$ cat src/rtl/multiplicador_param_if.sv
// Operand/result bundle for the parametrised sequential multiplier.
// The master issues requests and the slave (the multiplier) returns the product.
interface multiplicador_param_if #(
  parameter int WIDTH = 8
);
  logic               start;
  logic               sgn;
  logic [WIDTH-1:0]   a;
  logic [WIDTH-1:0]   b;
  logic               busy;
  logic               done;
  logic [2*WIDTH-1:0] res;

  modport master (
    output start, sgn, a, b,
    input  busy, done, res
  );

  modport slave (
    input  start, sgn, a, b,
    output busy, done, res
  );
endinterface

$ cat src/rtl/multiplicador_param.sv
// Sequential WIDTHxWIDTH multiplier: one DIGITxDIGIT partial product per cycle,
// shifted into a 2*WIDTH accumulator. Signed mode works on magnitudes and fixes the sign at the end.
module multiplicador_param #(
  parameter int WIDTH = 8,
  parameter int DIGIT = 4
) (
  input  logic                 clk,
  input  logic                 rst,
  multiplicador_param_if.slave bus
);
  localparam int N  = WIDTH / DIGIT;
  localparam int IW = (N > 1) ? $clog2(N) : 1;

  generate
    if (WIDTH % DIGIT != 0) begin : g_bad_digit
      $error("multiplicador_param: WIDTH must be a multiple of DIGIT");
    end
  endgenerate

  typedef enum logic [1:0] {
    IDLE,
    CALC,
    FIX
  } state_t;

  state_t             state_q, state_d;
  logic [WIDTH-1:0]   magA_q, magA_d;
  logic [WIDTH-1:0]   magB_q, magB_d;
  logic               neg_q, neg_d;
  logic [2*WIDTH-1:0] acc_q, acc_d;
  logic [IW-1:0]      i_q, i_d;
  logic [IW-1:0]      j_q, j_d;
  logic [2*WIDTH-1:0] res_q, res_d;
  logic               done_q, done_d;
  logic               busy_q, busy_d;

  logic [DIGIT-1:0]   digitA;
  logic [DIGIT-1:0]   digitB;
  logic [2*DIGIT-1:0] digitProd;
  logic [2*WIDTH-1:0] partial;

  // Current digit pair and its product, already placed at its weight (i+j)*DIGIT.
  always_comb begin
    digitA    = DIGIT'(magA_q >> (DIGIT * int'(i_q)));
    digitB    = DIGIT'(magB_q >> (DIGIT * int'(j_q)));
    digitProd = (2*DIGIT)'(digitA) * (2*DIGIT)'(digitB);
    partial   = (2*WIDTH)'(digitProd) << (DIGIT * (int'(i_q) + int'(j_q)));
  end

  always_comb begin
    state_d = state_q;
    magA_d  = magA_q;
    magB_d  = magB_q;
    neg_d   = neg_q;
    acc_d   = acc_q;
    i_d     = i_q;
    j_d     = j_q;
    res_d   = res_q;
    done_d  = 1'b0;
    busy_d  = busy_q;

    unique case (state_q)
      IDLE: begin
        if (bus.start) begin
          // Magnitudes as unsigned WIDTH bits, so the most negative value maps to 2^(WIDTH-1).
          magA_d  = (bus.sgn && bus.a[WIDTH-1]) ? (~bus.a + WIDTH'(1)) : bus.a;
          magB_d  = (bus.sgn && bus.b[WIDTH-1]) ? (~bus.b + WIDTH'(1)) : bus.b;
          neg_d   = bus.sgn & (bus.a[WIDTH-1] ^ bus.b[WIDTH-1]);
          acc_d   = '0;
          i_d     = '0;
          j_d     = '0;
          busy_d  = 1'b1;
          state_d = CALC;
        end
      end

      CALC: begin
        acc_d = acc_q + partial;
        if (j_q == IW'(N - 1)) begin
          j_d = '0;
          if (i_q == IW'(N - 1)) begin
            i_d     = '0;
            state_d = FIX;
          end else begin
            i_d = i_q + IW'(1);
          end
        end else begin
          j_d = j_q + IW'(1);
        end
      end

      FIX: begin
        res_d   = neg_q ? (~acc_q + (2*WIDTH)'(1)) : acc_q;
        done_d  = 1'b1;
        busy_d  = 1'b0;
        state_d = IDLE;
      end

      default: begin
        state_d = IDLE;
        busy_d  = 1'b0;
      end
    endcase
  end

  always_ff @(posedge clk) begin
    if (rst) begin
      state_q <= IDLE;
      magA_q  <= '0;
      magB_q  <= '0;
      neg_q   <= 1'b0;
      acc_q   <= '0;
      i_q     <= '0;
      j_q     <= '0;
      res_q   <= '0;
      done_q  <= 1'b0;
      busy_q  <= 1'b0;
    end else begin
      state_q <= state_d;
      magA_q  <= magA_d;
      magB_q  <= magB_d;
      neg_q   <= neg_d;
      acc_q   <= acc_d;
      i_q     <= i_d;
      j_q     <= j_d;
      res_q   <= res_d;
      done_q  <= done_d;
      busy_q  <= busy_d;
    end
  end

  assign bus.busy = busy_q;
  assign bus.done = done_q;
  assign bus.res  = res_q;
endmodule

$ cat src/flat_wrapper.sv
// flat-port wrapper written by rule: the top's interface ports become plain ports
module multiplicador_param_flat 
#(
  parameter int WIDTH = 8,
  parameter int DIGIT = 4
)
  (clk, rst, bus_start, bus_sgn, bus_a, bus_b, bus_busy, bus_done, bus_res);
  multiplicador_param_if #(.WIDTH(WIDTH)) bus_i ();
  input  logic clk;
  input  logic rst;
  input wire logic [$bits(bus_i.start)-1:0] bus_start;
  input wire logic [$bits(bus_i.sgn)-1:0] bus_sgn;
  input wire logic [$bits(bus_i.a)-1:0] bus_a;
  input wire logic [$bits(bus_i.b)-1:0] bus_b;
  output wire logic [$bits(bus_i.busy)-1:0] bus_busy;
  output wire logic [$bits(bus_i.done)-1:0] bus_done;
  output wire logic [$bits(bus_i.res)-1:0] bus_res;
  assign bus_i.start = bus_start;
  assign bus_i.sgn = bus_sgn;
  assign bus_i.a = bus_a;
  assign bus_i.b = bus_b;
  assign bus_busy = bus_i.busy;
  assign bus_done = bus_i.done;
  assign bus_res = bus_i.res;
  multiplicador_param #(.WIDTH(WIDTH), .DIGIT(DIGIT)) u_core (.clk(clk), .rst(rst), .bus(bus_i));
endmodule
$ cat config.mk
export PLATFORM = ihp-sg13g2
export DESIGN_NAME = multiplicador_param_flat
export DESIGN_NICKNAME = d
export VERILOG_FILES = /design/src/rtl/multiplicador_param_if.sv /design/src/rtl/multiplicador_param.sv /design/src/flat_wrapper.sv
export SDC_FILE = /design/constraint.sdc
export NUM_CORES = 1
export LEC_CHECK = 0
export BUFFER_PORTS_ARGS = -buffer_cell sg13g2_buf_4
export CAP_MARGIN = 10
export CORE_ASPECT_RATIO = 1.4
export CORE_MARGIN = 20
export CORE_UTILIZATION = 49
export DETAILED_ROUTE_END_ITERATION = 8
export PLACE_DENSITY = 0.7
export SETUP_SLACK_MARGIN = 0.3
export SLEW_MARGIN = 30
export SYNTH_ARGS = -nofsm -noshare
export SYNTH_HDL_FRONTEND = slang
export SYNTH_SLANG_ARGS = --single-unit
$ cat constraint.sdc
create_clock -name clk -period 3.08 [get_ports clk]
set_input_delay 0.154 -clock clk [delete_from_list [all_inputs] [get_ports clk]]
set_output_delay 0.154 -clock clk [all_outputs]
set_load 0.005 [all_outputs]
* Word level (Yosys, flattened, before mapping)
Index checks and enable logic that the tools add are counted. W data, S select, Z words.
Word-level totals: bits in registers 55, output and inout bits 18, logic and storage cells 59
Operators by class: shifts and indexed selects 3, multipliers 1, reductions and logical operators 9, multiplexer cells 18, bitwise logic cells 6, add/subtract/negate cells 7, equality and inequality tests 5
Operators by type and width (count):
- $mux W16 | 2
- $pmux W16 S2 | 1
- $shl A8 B32 Y16 | 1
- $add A16 B1 Y16 const B | 1
- $add A16 B16 Y16 | 1
- $add A8 B1 Y8 const B | 2
- $mux W8 | 2
- $not A16 Y16 | 1
- $not A8 Y8 | 2
- $shr A8 B3 Y4 | 2
- $mul A4 B4 Y8 | 1
- $mux W1 | 6
- $mux W2 | 3
- $pmux W1 S2 | 3
- $reduce_and A2 Y1 | 3
- $reduce_and A3 Y1 | 2
- $ne A2 B1 Y1 const B | 2
- $pmux W2 S2 | 1
- $add A1 B1 Y1 const B | 2
- $add A1 B1 Y2 | 1
- $eq A2 B1 Y1 const B | 1
- $eq A2 B2 Y1 const B | 1
- $logic_and A1 B1 Y1 | 2
- $logic_not A2 Y1 | 1
- 5 further kinds | 5

* Depth between registers and ports, before layout
Gate-level depths: netlist (run 1).
depth after elaboration 5, gate-level depth with buffers 22, gate-level depth less buffers 18

* Least setup slack after synthesis (run 1)
Ideal clock, no wire load.
path kind flip-flop to flip-flop, start register u_core.j_q, end register u_core.acc_q[14], arrival time 2.768 ns, slack 0.173 ns, cell stages (with the launch flop) 22, clock period less this slack 2.907 ns, library setup time 0.138 ns, required time 2.942 ns, cells stage by stage dfrbpq_1 buf_8 mux2_1 buf_8 nor2b_1 and4_1 o21ai_1 mux2_1 buf_4 a221oi_1 xor2_1 mux2_1 a22oi_1 a21oi_2 a221oi_1 nor3_2 a21o_1 nand3_1 nand3_1 xor2_1 or2_1 a221oi_1
On the way: word-level cells in the longest chain between the ends 5
Ends and longest elaborated chain:
- start: declaration | RTL line multiplicador_param.sv:32 | logic [IW-1:0] j_q, j_d;
- start signal: assignment | RTL line multiplicador_param.sv:125 | j_q <= j_d;
- $shr A8 B3 Y4 | RTL line multiplicador_param.sv:45 | digitB = DIGIT'(magB_q >> (DIGIT * int'(j_q)));
- $mul A4 B4 Y8 | RTL line multiplicador_param.sv:46 | digitProd = (2*DIGIT)'(digitA) * (2*DIGIT)'(digitB);
- $shl A8 B32 Y16 (*) | RTL line multiplicador_param.sv:47 | partial = (2*WIDTH)'(digitProd) << (DIGIT * (int'(i_q) + int'(j_q)));
- $add A16 B16 Y16 (*) | RTL line multiplicador_param.sv:78 | acc_d = acc_q + partial;
- $pmux W16 S2 (*) | RTL line multiplicador_param.sv:62 | unique case (state_q)
- end signal: assignment | RTL line multiplicador_param.sv:112 | acc_q <= '0;
- end signal: assignment | RTL line multiplicador_param.sv:123 | acc_q <= acc_d;
- end: declaration | RTL line multiplicador_param.sv:30 | logic [2*WIDTH-1:0] acc_q, acc_d;
Every way passes the cells marked *; elsewhere a longest branch is shown, timed or not. A chain may end at the register's enable or synchronous reset.

* Final worst setup path (run 1)
start register u_core.j_q, end register u_core.acc_q[12]
The elaborated chain is that of the path after synthesis.

==> run metrics, run 1 <==
outcome finished, final reports clean; reg2reg start u_core.j_q$_SDFFE_PP0P_; HPWL after detailed placement 13300 um; Peak VDD IR 4370 uV; Mapped Cells 648; most frequent cells in the layout 116 x buf_1, 114 x nor2_1, 55 x tiehi; largest net degree at the start of global routing 9; Worst-path clk slew 30 ps; CP Max Fanout 7; Net Sw Frac 20.3%; vias in the first global route 4474; Sequential Power Share 59.8%; WL/cell 21.1 um; Die W 150 um; Setup crit start kind flip-flop; CTS tree built; R2R cell count 22; H-tree levels 3; layout cell share with drive strength beyond 1 14.0%; Hold EP u_core.bus.res[15]$_SDFFE_PP0P_; vias after detailed routing 4952; HP Start rst; Clock Latency Late Sink 180 ps; minimum clock period 3050 ps; total global-route track usage 8.04%; Buffers on Ports 37; Post-Syn Area per Cell 12.9 um^2; clk_skew 5.36 ps; wire length of the first global-routing pass 27700 um; Avg Vias per Cell 5.93; antenna diode count 0; crit end category flip-flop; DR iter-0 viols 252; sw power 340 uW; Combinational Power Share 14.8%; worst hold slack 123 ps; number of distinct library cells after synthesis 33; floorplan core area 16600 um^2; Worst R2R End u_core.acc_q[12]$_SDFFE_PP0P_; Setup TNS 0 ps; tap cells 0; final core utilization 61.9%; final WL 17600 um; Max Cap Violations 0; Worst-Margin Slew 260 ps; Die Span Y 195 um; clock tree root buffer cell buf_8; sequential-to-total area share from yosys stat 32.2%; hold path cells 2; cell area after synthesis 8360 um^2; Pleak 442 nW; Pwr Density 163 nW/um^2; pins over their fanout limit 0; Routed Antenna Nets 0; gr ovfl total 0; clock share of power 25.4%; CTS Buf Count 9; count of final setup violators 0; CTS Buffer Depth 2; clk sink count 55; worst endpoint required time 3130 ps; Max Freq 0.328 GHz; # IOs 38; fillers 937; Tcrit/Tclk final 98.9%; # rows 40; R2R setup slack 30 ps; 1st-pass router iterations 5; Starting Density 50.3%; Yosys warning total 1; flops & latches, synth 55; Pins Over Slew Limit 0; HP Class primary input to flip-flop; commonest non-fill, non-tap cell in the layout buf_1; crit path kind flip-flop to flip-flop; RSZ-0062 raised after global routing yes; full die area 29300 um^2; endpoints failing hold 0; DRC 0; initial antenna violation count 0; Data arrival, critical path 3100 ps; Slew headroom 89.6%; Final GP Congestion 0.518; final net count 850; area delta synth->final 22.9%; internal power 1.34 mW
-- metal layers --
layer / routed length (um) / up-vias / global-route usage, %
Metal5: 12 / - / 0
Metal4: 1410 / 6 / 0.365
Metal3: 5890 / 219 / 10.1
Metal2: 10300 / 2171 / 23.0
Metal1: - / 2556 / -
-- power by group through the flow --
stage	sequential (mW)	combinational, mW	clock, mW
3_5_place_dp	1.01	0.210	0
3_3_place_gp	1.01	0.204	0
2_1_floorplan	1.01	0.166	0
4_1_cts	1.00	0.230	0.437
6_report	1.00	0.248	0.427
5_1_grt	1.00	0.273	0.465
-- registers in the layout, indices dropped and copies added (netlist names) --
name and cells:
u_core.magB_q 8, u_core.i_q 1, u_core.neg_q 1, u_core.bus.busy 1
u_core.state_q 2, u_core.bus.done 1, u_core.j_q 1, u_core.magA_q 8
u_core.acc_q 16, u_core.bus.res 16
-- worst max-delay path: stages, from the launching register on --
cell and delay [ps]:
dfrbpq_2 210, mux2_1 170, buf_8 100, buf_1 80, a22oi_1 100, o21ai_1 110, nand3_1 120, mux2_2 200
a221oi_1 210, xor2_1 200, mux2_1 150, a22oi_1 100, a21oi_2 110, a221oi_1 90, buf_2 120, nor3_2 110
buf_2 130, a21oi_1 100, o21ai_1 120, nand3b_1 140, a21oi_1 110, o21ai_1 70, a21oi_1 80
-- kinds of logic after synthesis --
group,after synthesis,synth area share [%]
buffers and inverters,76,7.90
AO/OA/AOI/OAI,157,18.8
XOR/XNOR,47,8.16
multiplexers,12,2.62
other,1,0.0868
flip-flops,55,32.2
AND/OR/NAND/NOR,300,30.2
-- stage by stage --
stage | setup slack, ps | area [um^2] | total power [mW] | std cells
after global routing | -176 | 10300 | 1.74 | 835
after floorplan | 185 | 8770 | 1.17 | 702
after global placement | 53.4 | 9210 | 1.22 | 744
after detailed placement | -23.5 | 9210 | 1.22 | 744
after CTS | 164 | 9970 | 1.67 | 801
final | 34.0 | 10300 | 1.68 | 835
-- worst max-delay path by stage --
| stage | startpoint | endpoint | slack (ps) | cells after the start |
|---|---|---|---|---|
| after floorplan | u_core.j_q$_SDFFE_PP0P_ | u_core.acc_q[14]$_SDFFE_PP0P_ | 180 | 21 |
| after global placement | u_core.j_q$_SDFFE_PP0P_ | u_core.acc_q[13]$_SDFFE_PP0P_ | 50 | 21 |
| after detailed placement | u_core.j_q$_SDFFE_PP0P_ | u_core.acc_q[13]$_SDFFE_PP0P_ | -20 | 21 |
| after CTS | u_core.j_q$_SDFFE_PP0P_ | u_core.acc_q[14]$_SDFFE_PP0P_ | 160 | 19 |
| after global routing | u_core.j_q$_SDFFE_PP0P_ | u_core.acc_q[12]$_SDFFE_PP0P_ | -180 | 24 |
| final | u_core.j_q$_SDFFE_PP0P_ | u_core.acc_q[12]$_SDFFE_PP0P_ | 30 | 22 |
-- cell usage after synthesis --
cell        n  share of area, %
nor2_1    119                10
a21oi_1    60               6.5
dfrbpq_1   55                32
o21ai_1    51               5.5
nand2_1    44               3.8
buf_1      38               3.3
xnor2_1    29               5.0
nor2b_1    24               2.6
nor3_1     22               2.4
a22oi_1    21               2.7
inv_1      21               1.4
nand3_1    21               2.3
and2_1     18               2.0
xor2_1     18               3.1
a21o_1     15               2.3
nand2b_1   14               1.5
mux2_1     11               2.4
nand3b_1    9               1.4
a221oi_1    8               1.4
buf_2       8              0.87
nand4_1     7              0.91
nor4_1      6              0.78
or2_1       6              0.65
and4_1      5              0.87
buf_4       4              0.69
buf_8       4               1.1
or3_1       3              0.46
a21oi_2     2              0.35
buf_16      1              0.54
mux2_2      1              0.24
nand2_2     1              0.13
nor3_2      1              0.20
tiehi       1             0.087
-- area by class of cell --
class	instances	area, um^2	share of cell area, %
clock inverters	1	5.44	0.0529
tie cells	55	399	3.88
inverters	21	114	1.11
repair buffers	172	1630	15.9
flip-flops and latches	55	2700	26.3
clock buffers	15	256	2.49
multi-input cells	516	5170	50.3
-- repair_timing --
action,4_1_cts,5_1_grt
resized for setup,44,14
setup buffers,41,34
hold buffers,0,0
pin swaps,38,41
endpoints found under the setup margin,7,9
Note: power is estimated with default switching activity, not from simulation.
==> run 2, diff against run 1 <==
==> constraint.sdc (replaced) <==
create_clock -name clk -period 3.08 [get_ports clk]
set_input_delay 0.308 -clock clk [delete_from_list [all_inputs] [get_ports clk]]
set_output_delay 0.308 -clock clk [all_outputs]
set_load 0.005 [all_outputs]
==> run 2 against run 1 <==
The run now ends with negative setup slack unresolved. Worst hold slack gained 160 ps. Core utilization fell by 1.5 points. Die area is the same. Non-clock buffer count down 24. Combinational power shrank 5%. Sequential share of layout area rose by 0.62 points. Clock skew down 0.75 ps. Sequential power hardly changed. Critical path type unchanged.
==> run metrics, run 2 (synthesis gave the netlist of run 1 again) <==
outcome finished with violations; failing checks negative setup slack; # placed instances 744; Pwr Density 165 nW/um^2; WL/cell 21.0 um; Data arrival, critical path 3170 ps; # rows 40; wire length of the first global-routing pass 26500 um; final WL 17000 um; clock tree root buffer cell buf_8; commonest non-fill, non-tap cell in the layout nor2_1; CTS tree built; Pins Over Slew Limit 0; reg2reg start u_core.i_q$_SDFFE_PP0P_; worst hold slack 283 ps; DR iter-0 viols 285; Pleak 453 nW; HP Class primary input to flip-flop; area delta synth->final 20.0%; HPWL after detailed placement 13300 um; Clock Latency Late Sink 180 ps; full die area 29300 um^2; # IOs 38; Avg Vias per Cell 6.00; hold path cells 2; largest net degree at the start of global routing 9; Setup TNS -177 ps; DRC 0; Starting Density 50.3%; vias after detailed routing 4866; vias in the first global route 4305; Setup crit end u_core.acc_q[14]$_SDFFE_PP0P_; pins over their fanout limit 0; CTS Buf Count 9; hold-fix buffers at CTS 0; antenna diode count 0; Routed Antenna Nets 0; minimum clock period 3140 ps; Worst Setup SP u_core.i_q$_SDFFE_PP0P_; R2R setup slack -60 ps; Tcrit/Tclk final 102%; initial antenna violation count 0; Max Cap Violations 0; worst endpoint required time 3120 ps; Post-Layout Cell Count 811; crit end category flip-flop; RSZ-0062 raised after global routing yes; 1st-pass router iterations 5; count of final setup violators 5; Worst-Margin Slew 277 ps; H-tree levels 3; pre-CTS setup slack -54.0 ps; R2R cell count 22; tap cells 0; Peak VDD IR 1920 uV; Worst-path clk slew 40 ps; CP Max Fanout 5; Die Span Y 195 um; Die W 150 um; layout cell share with drive strength beyond 1 12.9%; Final Cell Area 10000 um^2; Final GP Congestion 0.522; final net count 826; gr ovfl total 0; CTS Buffer Depth 2; Slew headroom 88.9%; cell area after placement 9200 um^2; clk sink count 55; endpoints failing hold 0; worst setup slack after layout -56.0 ps; Buffers on Ports 37; Worst R2R End u_core.acc_q[14]$_SDFFE_PP0P_; crit path kind flip-flop to flip-flop; Max Freq 0.319 GHz; clk_skew 4.61 ps; most frequent cells in the layout 116 x nor2_1, 99 x buf_1, 55 x tiehi; total global-route track usage 7.70%; floorplan core area 16600 um^2; Setup crit start kind flip-flop
-- run 2: worst min path at each step --
stage                                             start                               to  slack, ps
after global placement    u_core.magA_q[7]$_SDFFE_PP0P_    u_core.magA_q[7]$_SDFFE_PP0P_        290
final                                               rst   u_core.bus.res[4]$_SDFFE_PP0P_        280
after detailed placement  u_core.magA_q[7]$_SDFFE_PP0P_    u_core.magA_q[7]$_SDFFE_PP0P_        290
after CTS                                           rst   u_core.bus.res[4]$_SDFFE_PP0P_        270
after global routing                                rst  u_core.bus.res[12]$_SDFFE_PP0P_        270
after floorplan           u_core.magA_q[7]$_SDFFE_PP0P_    u_core.magA_q[7]$_SDFFE_PP0P_        270
-- run 2: timing repair --
item | CTS | global route
endpoints found under the setup margin | 8 | 9
setup buffers | 29 | 22
gates resized for setup | 27 | 21
hold endpoints to repair | 0 | 0
cloned | 0 | 0
pin swaps | 34 | 23
-- run 2: worst max-delay path, cell delays in order, from the launching register on --
cell	delay, ps
dfrbpq_2	220
mux2_2	230
buf_1	90
and2_2	100
a22oi_1	100
nand4_1	120
buf_2	110
a221oi_1	200
a221oi_1	150
buf_2	110
a21oi_2	130
o21ai_1	110
a22oi_1	180
buf_1	140
nand2_2	50
a221oi_1	170
nor3_2	100
a21o_1	130
nand3_1	60
nand3_1	120
xor2_1	130
or2_1	110
a221oi_1	130
-- run 2: layout make-up --
type / count / area, um^2
Timing Repair Buffer: 148 / 1400
Sequential cell: 55 / 2700
Clock buffer: 15 / 256
Tie cell: 55 / 399
Clock inverter: 1 / 5.44
Fill cell: 947 / 6580
Multi-Input combinational cell: 516 / 5160
Inverter: 21 / 114
-- run 2: stage by stage --
stage          utilization [%]  power [mW]
5_1_grt                   60.4        1.72
3_3_place_gp              55.3        1.21
4_1_cts                   58.9        1.65
2_1_floorplan                -        1.17
3_5_place_dp              55.3        1.22
6_report                  60.4        1.66
-- run 2: layer usage --
metal	GRT usage (%)	wire, um	share of wire (%)
Metal5	0	0	0
Metal2	22.3	9860	58
Metal3	9.62	5950	35
Metal4	0.0760	1210	7.1
-- run 2: power by group --
part	switching [mW]	internal, mW
Combinational	0.136	0.0985
Clock	0.180	0.238
Sequential	0.0110	0.991
Total	0.328	1.33
